--- config.mk ---
export PLATFORM = asap7
export DESIGN_NAME = muldiv_unit
export DESIGN_NICKNAME = d
export VERILOG_FILES = /design/src/rtl/muldiv_unit.sv
export SDC_FILE = /design/constraint.sdc
export NUM_CORES = 1
export LEC_CHECK = 0
export BUFFER_PORTS_ARGS = -buffer_cell BUFx2_ASAP7_75t_R
export CAP_MARGIN = 40
export CELL_PAD_IN_SITES_DETAIL_PLACEMENT = 1
export CELL_PAD_IN_SITES_GLOBAL_PLACEMENT = 1
export CORE_UTILIZATION = 45
export CORNER = TC
export DETAILED_ROUTE_END_ITERATION = 16
export PLACE_DENSITY = 0.86
export REMOVE_ABC_BUFFERS = 1
export SYNTH_ARGS = -nofsm -noshare
export SYNTH_HDL_FRONTEND = slang
export SYNTH_SLANG_ARGS = --single-unit
--- constraint.sdc ---
# times in ps, capacitances in fF
create_clock -name clk -period 1390 [get_ports clk]
set_input_delay 139 -clock clk [delete_from_list [all_inputs] [get_ports clk]]
set_output_delay 139 -clock clk [all_outputs]
set_load 1 [all_outputs]
--- src/rtl/muldiv_unit.sv ---
// Iterative MIPS32 multiply/divide unit with architectural HI/LO registers.
// Radix-2 shift-add multiply and restoring divide, one step per clock, sign fix-up in FIX.
module muldiv_unit #(
    parameter int WIDTH = 32,
    parameter int ITER  = 32
) (
    input  logic             clk,
    input  logic             rst,
    input  logic             start,
    input  logic [2:0]       op,
    input  logic [WIDTH-1:0] a,
    input  logic [WIDTH-1:0] b,
    output logic             busy,
    output logic             done,
    output logic             div_by_zero,
    output logic [WIDTH-1:0] hi_out,
    output logic [WIDTH-1:0] lo_out
);
    localparam int CW = (ITER > 1) ? $clog2(ITER) : 1;

    typedef enum logic [1:0] {IDLE, CALC, FIX} state_t;

    state_t             state, state_next;
    logic [CW-1:0]      cnt;
    logic [2*WIDTH-1:0] acc;
    logic [WIDTH-1:0]   mag_b;
    logic               is_mul;
    logic               neg_hi;
    logic               neg_lo;
    logic               dbz_pend;
    logic [WIDTH-1:0]   hi_q, lo_q;

    // Operand decode; op[0]==0 selects the signed variants
    logic             arith_go, is_div_op, b_zero, a_neg, b_neg;
    logic [WIDTH-1:0] a_mag, b_mag;

    always_comb begin
        arith_go  = start && !op[2];
        is_div_op = op[1];
        b_zero    = (b == '0);
        a_neg     = !op[0] && a[WIDTH-1];
        b_neg     = !op[0] && b[WIDTH-1];
        a_mag     = a_neg ? -a : a;
        b_mag     = b_neg ? -b : b;
    end

    // One iteration step for each operation
    logic [WIDTH:0]     mul_sum;
    logic [2*WIDTH-1:0] mul_next;
    logic [WIDTH:0]     div_rs;
    logic [WIDTH-1:0]   div_sub;
    logic               div_fits;
    logic [2*WIDTH-1:0] div_next;

    always_comb begin
        mul_sum  = {1'b0, acc[2*WIDTH-1:WIDTH]} + {1'b0, (acc[0] ? mag_b : {WIDTH{1'b0}})};
        mul_next = {mul_sum, acc[WIDTH-1:1]};
        div_rs   = acc[2*WIDTH-1:WIDTH-1];
        div_fits = (div_rs >= {1'b0, mag_b});
        div_sub  = div_rs[WIDTH-1:0] - mag_b;
        div_next = div_fits ? {div_sub, acc[WIDTH-2:0], 1'b1}
                            : {div_rs[WIDTH-1:0], acc[WIDTH-2:0], 1'b0};
    end

    always_comb begin
        state_next = state;
        case (state)
            IDLE: if (arith_go) state_next = (is_div_op && b_zero) ? FIX : CALC;
            CALC: if (cnt == CW'(ITER - 1)) state_next = FIX;
            FIX:  state_next = IDLE;
            default: state_next = IDLE;
        endcase
    end

    always_ff @(posedge clk) begin
        if (rst) begin
            state       <= IDLE;
            cnt         <= '0;
            acc         <= '0;
            mag_b       <= '0;
            is_mul      <= 1'b0;
            neg_hi      <= 1'b0;
            neg_lo      <= 1'b0;
            dbz_pend    <= 1'b0;
            hi_q        <= '0;
            lo_q        <= '0;
            done        <= 1'b0;
            div_by_zero <= 1'b0;
        end else begin
            state       <= state_next;
            done        <= 1'b0;
            div_by_zero <= 1'b0;
            case (state)
                IDLE: begin
                    if (arith_go) begin
                        cnt    <= '0;
                        is_mul <= !is_div_op;
                        mag_b  <= b_mag;
                        if (is_div_op && b_zero) begin
                            // Result preloaded so FIX writes it through unmodified
                            acc      <= {a, {WIDTH{1'b1}}};
                            neg_hi   <= 1'b0;
                            neg_lo   <= 1'b0;
                            dbz_pend <= 1'b1;
                        end else begin
                            acc      <= {{WIDTH{1'b0}}, a_mag};
                            neg_lo   <= a_neg ^ b_neg;
                            neg_hi   <= is_div_op ? a_neg : (a_neg ^ b_neg);
                            dbz_pend <= 1'b0;
                        end
                    end else if (start && op == 3'b100) begin
                        hi_q <= a;
                    end else if (start && op == 3'b101) begin
                        lo_q <= a;
                    end
                end
                CALC: begin
                    cnt <= cnt + 1'b1;
                    acc <= is_mul ? mul_next : div_next;
                end
                FIX: begin
                    if (is_mul) begin
                        {hi_q, lo_q} <= neg_lo ? -acc : acc;
                    end else begin
                        hi_q <= neg_hi ? -acc[2*WIDTH-1:WIDTH] : acc[2*WIDTH-1:WIDTH];
                        lo_q <= neg_lo ? -acc[WIDTH-1:0] : acc[WIDTH-1:0];
                    end
                    done        <= 1'b1;
                    div_by_zero <= dbz_pend;
                end
                default: ;
            endcase
        end
    end

    assign busy   = (state != IDLE);
    assign hi_out = hi_q;
    assign lo_out = lo_q;
endmodule

== After elaboration in Yosys (flattened, before gate mapping) ==
Index checks and enable logic that the tools add are counted.

* Flip-flop bits (word level): 173
* Latch bits: 0
* Memory bits (writable): 0
* Bits in read-only memories: 0
* Bits of input ports: 70
* Output and inout port bits: 67
* Logic and storage cells: 85
* Memories kept: 0

* $add $sub $neg: 8
* $mul: 0
* Div/mod/pow operators: 0
* $lt $le $gt $ge: 1
* Eq/ne operators: 11
* Shift operators: 0
* Muxes and demuxes: 31
* Bitwise logic cells: 2
* Reductions and logical operators: 20

{| class="wikitable"
|+ Operators by type and width
! operator !! number
|-
| $mux 32 || 12
|-
| $mux 64 || 5
|-
| $neg 32->32 || 4
|-
| $pmux 32 s2 || 2
|-
| $pmux 64 s2 || 1
|-
| $neg 64->64 || 1
|-
| $add 32x32->33 || 1
|-
| $ge 33x32->1 || 1
|-
| $logic_not 32->1 || 1
|-
| $sub 32x32->32 || 1
|-
| $ne 2x2->1 const B || 6
|-
| $pmux 5 s2 || 1
|-
| $eq 3x3->1 const B || 2
|-
| $logic_and 1x1->1 || 6
|-
| $mux 2 || 3
|-
| $reduce_and 2->1 || 3
|-
| $reduce_bool 2->1 || 3
|-
| $add 5x1->5 const B || 1
|-
| $eq 5x5->1 const B || 1
|-
| $mux 1 || 5
|-
| $mux 5 || 1
|-
| $pmux 2 s2 || 1
|-
| $reduce_and 4->1 || 1
|-
| $logic_not 1->1 || 3
|-
| other kinds (7) || 7
|}

== Longest topological paths before layout ==
Gate-level depths: netlist of run 1.

* Depth after elaboration: 6
* Mapped depth: 19
* Mapped depth without buffers: 12

== Worst setup path after synthesis of run 1 ==
OpenSTA, ideal clock, no wires.

* Kind: register -> register
* From: register acc[0]
* To: register acc[51]
* Setup time: 20.7 ps
* Arrival: 633.9 ps
* Data required time: 1,369.3 ps
* Slack: 735.3 ps
* Cell stages (with the launch flop): 20
* Path buffers: 7
* Period minus slack after synthesis: 654.7 ps
* Path through: DFFHQNx1 BUFx2 BUFx2 BUFx3 BUFx2 BUFx2 BUFx2 BUFx2 OR2x2 FAx1 INVx1 AO21x1 OA33x2 NAND3x1 AOI22x1 OR4x1 NAND2x1 AOI211x1 OA31x2 OAI22x1

* Cells in the longest elaborated chain, start to end: 4

{| class="wikitable"
|+ Ends and longest elaborated chain
! item !! RTL line !! RTL
|-
| from (decl) || 25 || <nowiki>logic [2*WIDTH-1:0] acc;</nowiki>
|-
| from (signal assigned) || 101 || <nowiki>acc <= {a, {WIDTH{1'b1}}};</nowiki>
|-
| from (signal assigned) || 106 || <nowiki>acc <= {{WIDTH{1'b0}}, a_mag};</nowiki>
|-
| from (signal assigned) || 119 || <nowiki>acc <= is_mul ? mul_next : div_next;</nowiki>
|-
| $mux 32 || 56 || <nowiki>mul_sum = {1'b0, acc[2*WIDTH-1:WIDTH]} + {1'b0, (acc[0] ? mag_b : {WIDTH{1'b0}})};</nowiki>
|-
| $add 32x32->33 || 56 ||
|-
| $mux 64 || 119 ||
|-
| $pmux 64 s2 || 93 || <nowiki>case (state)</nowiki>
|}

Every way passes these cells.
A chain may end at the register's enable or synchronous reset.

== Worst setup path after layout of run 1 ==
* From: register acc[0]
* To: register hi_q[22], in the netlist hi_out[22]

* Cells in the longest elaborated chain, start to end: 4

{| class="wikitable"
|+ Ends and longest elaborated chain
! item !! RTL line !! RTL
|-
| $neg 64->64 || 123 || <nowiki>{hi_q, lo_q} <= neg_lo ? -acc : acc;</nowiki>
|-
| $mux 64 || 123 ||
|-
| $mux 32 || 122 || <nowiki>if (is_mul) begin</nowiki>
|-
| $pmux 32 s2 || 93 ||
|-
| to (signal assigned) || 123 ||
|-
| to (signal assigned) || 125 || <nowiki>hi_q <= neg_hi ? -acc[2*WIDTH-1:WIDTH] : acc[2*WIDTH-1:WIDTH];</nowiki>
|-
| to (decl) || 31 || <nowiki>logic [WIDTH-1:0] hi_q, lo_q;</nowiki>
|}

Every way passes these cells.

==> results of run 1 <==
state kept, by name, indices dropped and copies added, names as in the netlist, 2 cells and up:
register,cells
lo_out,32
state,2
hi_out,32
cnt,5
acc,64
mag_b,32
final timing paths:
path	end	slack, ps	cells after the start
setup reg to reg	hi_out[22]	685	11
hold reg to reg	dbz_pend	60	1
setup / recovery	hi_out[22]	685	11
hold / removal	dbz_pend	60	1
power breakdown:
part | internal [uW] | switching (uW) | total, uW
Sequential | 173 | 39.2 | 213
Combinational | 202 | 189 | 391
Clock | 98.6 | 71.8 | 170
cell usage after synthesis, drive strengths merged:
cell type  number  area (um^2)
AND5           15        1.925
AOI21          37        4.316
FA              2       0.4082
OA33            2       0.2916
AO21          327        28.61
OAI21          48        5.599
NOR2           65        5.686
AND4           47        4.797
OA221           1       0.2333
NOR3            6       0.9623
AO32           69        8.048
INV           179        7.829
XNOR2         181        29.04
OR4            15        1.531
NAND2         100        8.748
AO22           12        1.575
MAJ            37        4.855
DFFHQN        173        50.45
OA211         117        13.65
OR3            73        6.386
OR5             7       0.8165
OA31            7        1.531
OR2            72        6.299
NAND3           4       0.6415
AOI221          6        1.225
AOI211         27        4.724
AO221          30        4.374
AOI22           2       0.2916
AND2          181        15.83
OA21          133        13.57
OA222           3       0.5249
OAI22          10        1.458
XOR2           57        9.142
AO222           3       0.5249
AO211           2       0.4666
AO31            3       0.6998
BUF           201        14.71
AND3           91        7.961
OA22            7        1.021
metrics by stage:
| stage | hold WS [ps] | area, um^2 |
|---|---|---|
| global route | 61.54 | 281.3 |
| global placement | 59.34 | 272.6 |
| finish | 59.79 | 281.3 |
| detailed placement | 59.17 | 273.2 |
| CTS | 59.99 | 281.3 |
| floorplan | 55.75 | 256.0 |
logic make-up after synthesis:
kind of cell	after synthesis	synth area share
AO/OA/AOI/OAI	846	0.3425
XOR/XNOR	238	0.1410
adder cells (fa/ha/maj)	39	0.01944
buffers and inverters	380	0.08325
flip-flops	173	0.1863
AND/OR/NAND/NOR	676	0.2275
layer usage:
layer,GRT usage,wire length (um),up-vias
M3,0.2968,4160,1738
M4,0.03031,994,184
M1,-,-,8291
M6,0,0,0
M7,0,0,-
M2,0.2992,2742,12971
M5,0.02435,187,2
final cells by class:
cell class                      instances  area, um^2  area share
Clock buffer                           21       6.138     0.02182
Clock inverter                         11       1.983    0.007050
Inverter                              179       7.859     0.02794
Multi-Input combinational cell       1799       197.8      0.7031
Sequential cell                       173       50.51      0.1796
Tap cell                              180       5.249     0.01866
Timing Repair Buffer                  152       11.78     0.04188
worst reg2reg max path, delay by kind of cell (launching register included):
family / cells / stage delay (ps)
and+or+nand+nor: 5 / 350
AOI/OAI and AO/OA: 4 / 102
buffers and inverters: 1 / 98
xor gates and xnor gates: 1 / 35
DFF: 1 / 114
placed cells by master, fill, tap and decap left out, types with 3 or more instances in the layout:
cell	Yosys	final
BUFx16f_ASAP7_75t_R	0	16
AO21x1_ASAP7_75t_R	327	327
AOI221x1_ASAP7_75t_R	6	6
OR4x1_ASAP7_75t_R	15	15
XNOR2x2_ASAP7_75t_R	180	180
NAND3x1_ASAP7_75t_R	4	4
OAI22x1_ASAP7_75t_R	10	10
OR3x1_ASAP7_75t_R	73	73
AND4x1_ASAP7_75t_R	47	47
AO221x1_ASAP7_75t_R	30	30
OA22x2_ASAP7_75t_R	7	7
OA31x2_ASAP7_75t_R	7	7
AO31x2_ASAP7_75t_R	3	3
AOI21x1_ASAP7_75t_R	37	37
AND2x2_ASAP7_75t_R	181	181
AO32x1_ASAP7_75t_R	69	69
BUFx3_ASAP7_75t_R	4	13
DFFHQNx1_ASAP7_75t_R	173	170
NOR3x1_ASAP7_75t_R	6	6
AO222x2_ASAP7_75t_R	3	3
INVx3_ASAP7_75t_R	0	3
MAJx2_ASAP7_75t_R	37	37
AND3x1_ASAP7_75t_R	91	91
BUFx2_ASAP7_75t_R	197	137
NOR2x1_ASAP7_75t_R	65	65
CKINVDCx5p33_ASAP7_75t_R	0	3
AND5x1_ASAP7_75t_R	14	14
INVx6_ASAP7_75t_R	0	3
OA222x2_ASAP7_75t_R	3	3
OA21x2_ASAP7_75t_R	133	133
OA211x2_ASAP7_75t_R	117	117
AO22x1_ASAP7_75t_R	12	12
AOI211x1_ASAP7_75t_R	27	27
OAI21x1_ASAP7_75t_R	48	48
OR2x2_ASAP7_75t_R	72	72
XOR2x2_ASAP7_75t_R	57	57
NAND2x1_ASAP7_75t_R	100	100
INVx1_ASAP7_75t_R	179	177
OR5x1_ASAP7_75t_R	7	7
==> results.txt, run 1 <==
- The HPWL after detailed placement is 6141 um.
* Biggest cell delay along the critical path: between 100 and 150 ps
- Crit path cell chain: BUFx3 -> AND5x2 -> AND5x1 -> AND5x1 -> AND5x1 -> AO21x1 -> AND2x2 -> OA21x2 -> AO21x1 -> XNOR2x2 -> AO21x1
* Category of the worst setup path capture point: flop
- Largest fanout on the critical path: 52
* Clock tree root driver cell: BUFx8_ASAP7_75t_R
* Cts-stage hold buffer count: 0
- Starting utilization of the core area: 0.4555
- Placer congestion estimate: about 0.63
- Max-cap violations in this run came to 0.
- Number of hold-slack violations in the final timing report: 0
* Die height: between 20 and 30 um
- Max_slew headroom: 0.1898
- Required time reported for the critical path endpoint: roughly 1500 ps
* Launch point of the critical path: acc[0]
- For this run, the number of Yosys warnings is 1.
* Initial DRC Count: ~630
- Number of sinks handled by clock tree synthesis: about 170
- Leakage power: about 0.27 uW
* Endpoint arrival time on the critical path: between 700 and 800 ps
* Crit path max-delay family: simple AND/OR/NAND/NOR gates
* Layout overhead on the synthesized area: 3.888%
* Count of pins over their slew limit: 0
* Finish-stage setup viols: 0
* Classification of the worst-slack hold path: flop to flop
* Largest net degree at the start of global routing: 65
- In this run the standard cell core region covers 594.4 um^2.
- Non-filler cells in the finished layout: 2515
* Final Power: around 770 uW
- Detailed-route wire length: roughly 8100 um
- The count of buffers added on input and output ports is 136.
- RR Startpoint: acc[0]
- Mean Syn Cell Area: 0.1151 um^2
- The number of different library cells used by synthesis comes to 42.
* Detailed Routing Iterations Pass 1: 4
- The clock reaches the later pin of the worst-skew pair after roughly 91 ps.
- IR Drop Worst-Case VDD: roughly 1.3 mV
- Launch instance of the worst min-delay path: dbz_pend
- Via count of the first global-routing pass: around 21000
- Final critical-path required period: 704.7 ps
- Across all layers, the routed design uses 23186 vias.
- Layout net count: 2394
- Fill cells in the final layout number between 3000 and 4000.
- Buffers inserted during post-CTS setup optimization: 0
- The clock tree synthesis step divided the H-tree into 4 levels.
- The setup path with the least slack is of type flop to flop.
- Total Neg Setup Slack: 0 ps
- From left edge to right edge, the die measures around 27 um.
- In the routed design, unresolved DRC markers number 0.
- DR WL/cell: about 3.2 um
- OpenSTA, run right after detailed placement, puts the worst setup slack at approximately 710 ps.
- Type of origin of the critical path: flop
- Including well taps, the total number of placed cells is about 2500.
* Maximum clock rate: 1419 MHz
- Among all stages on the critical path, the largest delay is contributed by DFFHQNx3_ASAP7_75t_R.
- Pin placement for this block handled approximately 140 I/O pins.
- The cell area that synthesis handed to floorplanning was around 270 um^2.
* Fraction of layout cells with a size suffix above 1: 0.4261
- GRT Overall Usage: 0.1353
- Portion of the clock cycle consumed by the worst path in the final layout: 0.5070
- Number of cells upsized or downsized after cts: 0
- At the pin with the least slew margin, the transition time is roughly 260 ps.
* Number of flip-flops and latches in the synthesized netlist: around 170
- Routed via count divided by cell count: ~9.2
* Clock slew seen by the registers of the worst setup and hold paths: roughly 15 ps
* Worst Slack Setup Final: a little under 700 ps
- The longest clock path from root to sink contains 2 buffers.
* Number of cells produced by synthesis: roughly 2400
* Clock tree from TritonCTS: built
* Number of buffers inserted during clock tree synthesis: 17
* Register area share after synthesis: 0.1863
- After global routing the overflow that remains totals 0.
- Unrepaired setup endpoints after global routing: false
- Fin util: 0.4732
- The first global-routing pass estimated about 12000 um of wire.
- Power Density: approximately 2800 mW/mm^2
* Residual antenna-violating net count after detailed routing: 0
* Antenna diode count: 0
- Buffers & Inverters on Critical Path: 1
- Clock skew after layout: ~11 ps
- Run status: finished, final reports clean
- Floorplan row count: 90
- The die covers ~700 um^2.
(Power assumes the default switching activity.)
==> run 2: changes to the inputs <==
clock period = 650 ps   (was 1390 ps; I/O delays follow)
==> results.txt, run 2 (same netlist as run 1, synthesis figures left out) <==
- Run status: finished, final reports clean
- STA classifies the critical path startpoint as a flop.
- Residual antenna-violating net count after detailed routing: 0 (unchanged)
- The detailed placer's ending HPWL was 6414 um (+4.4%).
- Fin util: 0.4775 (+0.004292)
- The M4 routing resource usage after global routing was 0.03036 (+0.00005480).
- The number of post-CTS setup repair buffers is 0 (unchanged).
- In the layout the commonest cells are AO21x1_ASAP7_75t_R (327), AND2x2_ASAP7_75t_R (181), XNOR2x2_ASAP7_75t_R (180).
* Max FFs per register: 64 (unchanged)
- Via Count: 23324 (+0.60%)
- The part of the cycle the worst path needs was 0.8594 (+0.3524).
- The actual transition at the worst max-transition pin came to 250.6 ps (-8.702 ps).
* Detailed Routing Iterations Pass 1: 4 (unchanged)
* DR DRC count: 0 (unchanged)
- The maximum fanout encountered on the critical timing path is 13 (-75%).
- Endpoint arrival time on the critical path: 633 ps (-151 ps)
- Count of pins over their slew limit: 0 (unchanged)
- FF+latch area: 50.51 um^2 (unchanged)
* Maximum clock rate: 1790 MHz (+26%)
- Clock tree root driver cell: BUFx8_ASAP7_75t_R
- TritonCTS built the clock tree.
- The x dimension of the die came to 26.53 um (unchanged).
* Initial DRC Count: 595 (-5.3%)
* Required time reported for the critical path endpoint: 724 ps (-745 ps)
- Number of cells upsized or downsized after cts: 0 (unchanged)
* Antenna diode count: 0 (unchanged)
- Number of I/O pins: 137 (unchanged)
- The final setup violation count is 0 (unchanged).
- Clock slew seen by the registers of the worst setup and hold paths: 14 ps (about the same)
* Final critical-path required period: 558.6 ps (-146.1 ps)
* Number of buffers inserted during clock tree synthesis: 17 (unchanged)
* Number of H-tree levels: 4 (unchanged)
- IR Drop Worst-Case VDD: 2.970 mV (+130%)
* Largest net degree at the start of global routing: 60 (-7.7%)
- The max-slew headroom at the worst pin is 0.2169 (+0.02719).
- Final Power: 1656 uW (+110%)
- The power density over the cells came to 5835 mW/mm^2 (+110%).
- Worst Setup Path Type: flop to flop
* DR WL/cell: 3.235 um (+0.62%)
- The critical path goes through INVx1 -> AO22x1 -> AO32x1 -> AOI211x1 -> OA211x2 -> AO21x1 -> BUFx3 -> AND3x1 -> AOI211x1 -> OR3x1 -> OA211x2.
- GRT Overall Usage: 0.1384 (+0.003073)
- Leakage power: 0.2748 uW (+2.5%)
* Total Neg Setup Slack: 0 ps (unchanged)
- Maximum count of clock buffers along a single path: 2 (unchanged)
- Fraction of layout cells with a size suffix above 1: 0.4372 (+0.01109)
- The first-pass GRT wire length is 12120 um (+1.6%).
- The final-report hold violation count came to 0 (unchanged).
- The placer's final routability congestion estimate came to 0.6420 (+1.5%).
- Layout net count: 2440 (+1.9%)
- Routed via count divided by cell count: 9.107 (-1.2%)
* Total area of multi-input combinational cells: 197.8 um^2 (unchanged)
- Total Die Area: 703.7 um^2 (unchanged)
- The clock insertion delay at the later pin of the skew report is 88 ps (-3 ps).
- The register with the most flip-flops in the final layout is acc.
* GR peak layer: M2
* Core area: 594.4 um^2 (unchanged)
- Via count of the first global-routing pass: 20937 (+0.25%)
* Aggregate global routing overflow: 0 (unchanged)
* Detailed-route wire length: 8284 um (+2.5%)
- Max-cap violation count: 0 (unchanged)
- The M2 track utilization from global routing came to 0.3040 (+0.004763).
- Relative to the synthesized area, the layout overhead comes to 4.830%.
- The path class of the tightest hold or removal check is input port to flop.
- Biggest cell delay along the critical path: 99 ps (-15 ps)
- Starting utilization of the core area: 0.4555 (unchanged)
- The cell row count is 90 (unchanged).
* Number of sinks handled by clock tree synthesis: 173 (unchanged)
- The vertical die dimension was 26.53 um (unchanged).
- Cts-stage hold buffer count: 0 (unchanged)
- The number of buffers inserted by port buffering was 136 (unchanged).
* Category of the worst setup path capture point: flop
* Most frequent standard cell in the layout excluding fill and tap cells: AO21x1_ASAP7_75t_R
- Setup repair after global routing left no endpoint under its margin.
* M3 track utilization from global routing: 0.2981 (+0.001263)
* Number of fill cells in the layout: 4114 (+4.0%)
- The slowest stage of the critical path is the DFFHQNx1_ASAP7_75t_R cell.
- The post-route clock skew is 10.98 ps (-0.07010 ps).
==> run 2: changes by cell type in the layout (fill, tap and decap cells not counted) <==
cell                      before  now
BUFx24_ASAP7_75t_R             2    0
BUFx3_ASAP7_75t_R             13   58
BUFx6f_ASAP7_75t_R             2    4
INVx6_ASAP7_75t_R              3    4
CKINVDCx6p67_ASAP7_75t_R       1    0
INVx5_ASAP7_75t_R              1    3
BUFx4f_ASAP7_75t_R             1    2
CKINVDCx5p33_ASAP7_75t_R       3    0
BUFx2_ASAP7_75t_R            137  138
==> run 2: critical path, delay by kind of cell, from the launching register on <==
kind / cells / cell delay (ps)
DFF: 1 / 99
buffers and inverters: 2 / 95
and+or+nand+nor: 2 / 88
AOI/OAI and AO/OA: 7 / 263
==> run 2: layer usage <==
metal | up-vias | wire length (um) | part of all wire
M1 | 8383 | - | -
M2 | 13012 | 2799 | 0.34
M3 | 1724 | 4210 | 0.51
M4 | 197 | 1002 | 0.12
M5 | 8 | 265 | 0.032
M6 | 0 | 7 | 0.00085
M7 | - | 0 | 0
==> run 2: per-stage QoR <==
stage                     cells  hold WS [ps]  worst slack (ps)  cell area [um^2]
after global routing       2561         7.657             81.07             283.8
after detailed placement   2529         59.84             108.9             276.9
final                      2561         11.36             91.37             283.8
after floorplan            2151         55.75            -164.6             256.0
after global placement     2529         60.29             112.7             276.9
after CTS                  2561         2.812             109.3             283.8
==> run 2: worst paths after layout <==
kind | start | endpoint | slack [ps] | depth (start not counted)
worst max-delay path | acc[43] | acc[0] | 91 | 11
worst min-delay path | b[29] | mag_b[29] | 11 | 3
worst max register to register | acc[43] | acc[0] | 91 | 11
worst min register to register | dbz_pend | dbz_pend | 60 | 1
==> run 2: where the power goes <==
| part | switching (uW) | internal [uW] | leakage (uW) |
|---|---|---|---|
| clock network | 151 | 198 | 0.0104 |
| registers | 69.7 | 371 | 0.0388 |
| logic | 428 | 438 | 0.226 |
| total | 649 | 1010 | 0.275 |
==> run 2: final cells by class <==
cell class              instances  share of cell area
multi-input cells            1799              0.6968
flip-flops and latches        173              0.1779
clock inverters                10            0.003493
inverters                     179             0.02769
well taps                     180             0.01849
repair buffers                198             0.05486
clock buffers                  22             0.02075
==> run 3: changes to the inputs <==
CELL_PAD_IN_SITES_DETAIL_PLACEMENT = unset   (was 1)
CELL_PAD_IN_SITES_GLOBAL_PLACEMENT = unset   (was 1)
PLACE_DENSITY = 0.72   (was 0.86)
clock period = 712 ps   (was 650 ps; I/O delays follow)
==> results.txt, run 3 (same netlist as run 1, synthesis figures left out) <==
- The run finished with clean final reports.
- Placer congestion estimate: 0.6686 (+4.1%)
- TritonCTS built the clock tree.
* Placed wire-length estimate: 5739 um (-11%)
- The flip-flop count of the largest register after layout is 64 (unchanged).
- The clock insertion delay at the later pin of the skew report came to 87 ps (about the same).
- Traced cell by cell, the critical path runs through INVx1 -> OA211x2 -> OR2x2 -> AOI211x1 -> OA211x2 -> AO21x1 -> NAND2x1 -> AND4x1 -> OR4x1 -> AO32x1.
- Detailed Routing Iterations Pass 1: 4 (unchanged)
- Slowest cell on the critical path: DFFHQNx1_ASAP7_75t_R
- R2r endpoint: acc[45]
- The data arrival time of the critical path was 658 ps (+26 ps).
- Buffers inserted during post-CTS setup optimization: 0 (unchanged)
- Counting stages on the worst path, the most repeated cell is OA211x2_ASAP7_75t_R.
- The worst vdd rail ir drop was 3.173 mV (+6.8%).
* Buffers & Inverters on Critical Path: 1 (-1)
* Commonest cells after routing, fill and taps aside: AO21x1_ASAP7_75t_R (327), AND2x2_ASAP7_75t_R (181), XNOR2x2_ASAP7_75t_R (180)
- Type of origin of the critical path: flop
- Finish-stage setup viols: 0 (unchanged)
- Number of buffers added on ports: 136 (unchanged)
- GRT Overall Usage: 0.1252 (-0.01316)
- The first-pass GRT wire length came to 11080 um (-8.6%).
* Cts-stage hold buffer count: 0 (unchanged)
- The total number of H-tree levels was 4 (unchanged).
* Via count of the first global-routing pass: 20012 (-4.4%)
* Total Neg Setup Slack: 0 ps (unchanged)
- Final critical-path required period: 583.5 ps (+24.87 ps)
- Residual antenna-violating net count after detailed routing: 0 (unchanged)
- Number of sinks handled by clock tree synthesis: 173 (unchanged)
* Layout net count: 2402 (-1.6%)
* Max-cap violation count: 0 (unchanged)
- The x dimension of the die came to 26.53 um (unchanged).
- Die height: 26.53 um (unchanged)
- Required time reported for the critical path endpoint: 787 ps (+63 ps)
- Power Density: 5356 mW/mm^2 (-8.2%)
- The part of the cycle the worst path needs is 0.8195 (-0.03991).
* Minimum setup slack among reg-to-reg paths: 129 ps (+37 ps)
- Crit path to: acc[45]
- WP depth: 10 (-1)
* Core area: 594.4 um^2 (unchanged)
- Starting utilization of the core area: 0.4555 (unchanged)
- Routed via count divided by cell count: 9.058 (-0.54%)
- The total congestion overflow after global routing is 0 (unchanged).
- Max_slew headroom: 0.2043 (-0.01262)
- Clock tree synthesis selected as its root buffer the cell BUFx8_ASAP7_75t_R.
- Launch point of the critical path: acc[46]
- Maximum count of clock buffers along a single path: 2 (unchanged)
- Number of cells upsized or downsized after cts: 0 (unchanged)
* Number of fill cells in the layout: 3020 (-27%)
- Worst Setup Path Type: flop to flop
* Most frequent standard cell in the layout excluding fill and tap cells: AO21x1_ASAP7_75t_R
- Via Count: 22853 (-2.0%)
* Floorplan row count: 90 (unchanged)
- Clock slew seen by the registers of the worst setup and hold paths: 14 ps (about the same)
* Transition time at the pin with the least slew margin: 254.6 ps (+4.038 ps)
- Initial DRC Count: 628 (+5.5%)
- The maximum fanout encountered on the critical timing path was 16 (+3).
- Detailed-route wire length: 7547 um (-8.9%)
* RR Startpoint: acc[46]
* Unrepaired setup endpoints after global routing: false
- DR DRC count: 0 (unchanged)
* Number of buffers inserted during clock tree synthesis: 17 (unchanged)
- Total Die Area: 703.7 um^2 (unchanged)
- Leakage power: 0.2692 uW (-2.0%)
- Final Power: 1507 uW (-9.0%)
* Maximum clock rate: 1714 MHz (-4.3%)
- Crit path max-delay family: compound AO/OA/AOI/OAI gates
- Fraction of layout cells with a size suffix above 1: 0.4281 (-0.009128)
- The worst setup path is captured at a flop.
* Classification of the worst-slack hold path: input port to flop
- The I/O pin count was 137 (unchanged).
- DR WL/cell: 2.991 um (-7.5%)
- Layout overhead on the synthesized area: 3.915%
* Largest net degree at the start of global routing: 57 (-5.0%)
- Number of hold-slack violations in the final timing report: 0 (unchanged)
- Clock skew after layout: 9.316 ps (-1.668 ps)
* Count of pins over their slew limit: 0 (unchanged)
* Antenna diode count: 0 (unchanged)
- Counting flops per register, the top entry is acc.
- Cell count of the worst reg-to-reg path: 10 (-1)
- Biggest cell delay along the critical path: 110 ps (+10 ps)
-- run 3: where the power goes --
part | switching, uW | internal (uW) | leakage, uW | total, uW
combinational | 357 | 392 | 0.219 | 750
clock | 133 | 210 | 0.0117 | 344
sequential | 74.3 | 339 | 0.0388 | 413
total | 565 | 941 | 0.269 | 1510
-- run 3: per-layer routing --
metal	share of wire	routed length [um]	GRT usage	vias to the layer above
M6	0.00093	7	0	4
M4	0.13	946	0.03392	222
M5	0.038	289	0.03558	9
M3	0.49	3721	0.2597	1825
M2	0.34	2557	0.2758	12486
M1	-	-	-	8307
M7	0.0033	25	0.003571	-
-- run 3: worst min-delay path by stage --
| stage | from | endpoint | slack, ps | cells after the start |
|---|---|---|---|---|
| after CTS | b[15] | mag_b[15] | 17 | 3 |
| final | b[22] | mag_b[22] | 20 | 3 |
| after global routing | b[22] | mag_b[22] | 15 | 3 |
| after floorplan | dbz_pend | dbz_pend | 56 | 1 |
| after detailed placement | dbz_pend | dbz_pend | 59 | 1 |
| after global placement | dbz_pend | dbz_pend | 59 | 1 |
-- run 3: final cells by class --
class	instances	area, um^2	area share
Clock buffer	24	6.853	0.02436
Clock inverter	8	0.9914	0.003524
Inverter	179	7.859	0.02793
Multi-Input combinational cell	1799	197.8	0.7029
Sequential cell	173	50.51	0.1795
Tap cell	180	5.249	0.01866
Timing Repair Buffer	160	12.13	0.04312
-- run 3: metrics by stage --
stage | std cells | hold slack, ps | setup WS [ps] | instance area, um^2 | utilization
floorplan | 2151 | 55.75 | -102.6 | 256.0 | -
global placement | 2491 | 59.25 | 128.1 | 273.5 | 0.4601
detailed placement | 2491 | 58.91 | 121.2 | 273.5 | 0.4601
CTS | 2523 | 17.18 | 145.2 | 281.4 | 0.4733
global route | 2523 | 15.22 | 121.0 | 281.4 | 0.4733
finish | 2523 | 20.45 | 128.5 | 281.4 | 0.4733
-- run 3: tightest hold or removal path: cells and delay by family --
| family | cells | cell delay, ps |
|---|---|---|
| xor+xnor | 1 | 22 |
| buf+inv | 1 | 16 |
| compound gates | 1 | 8 |
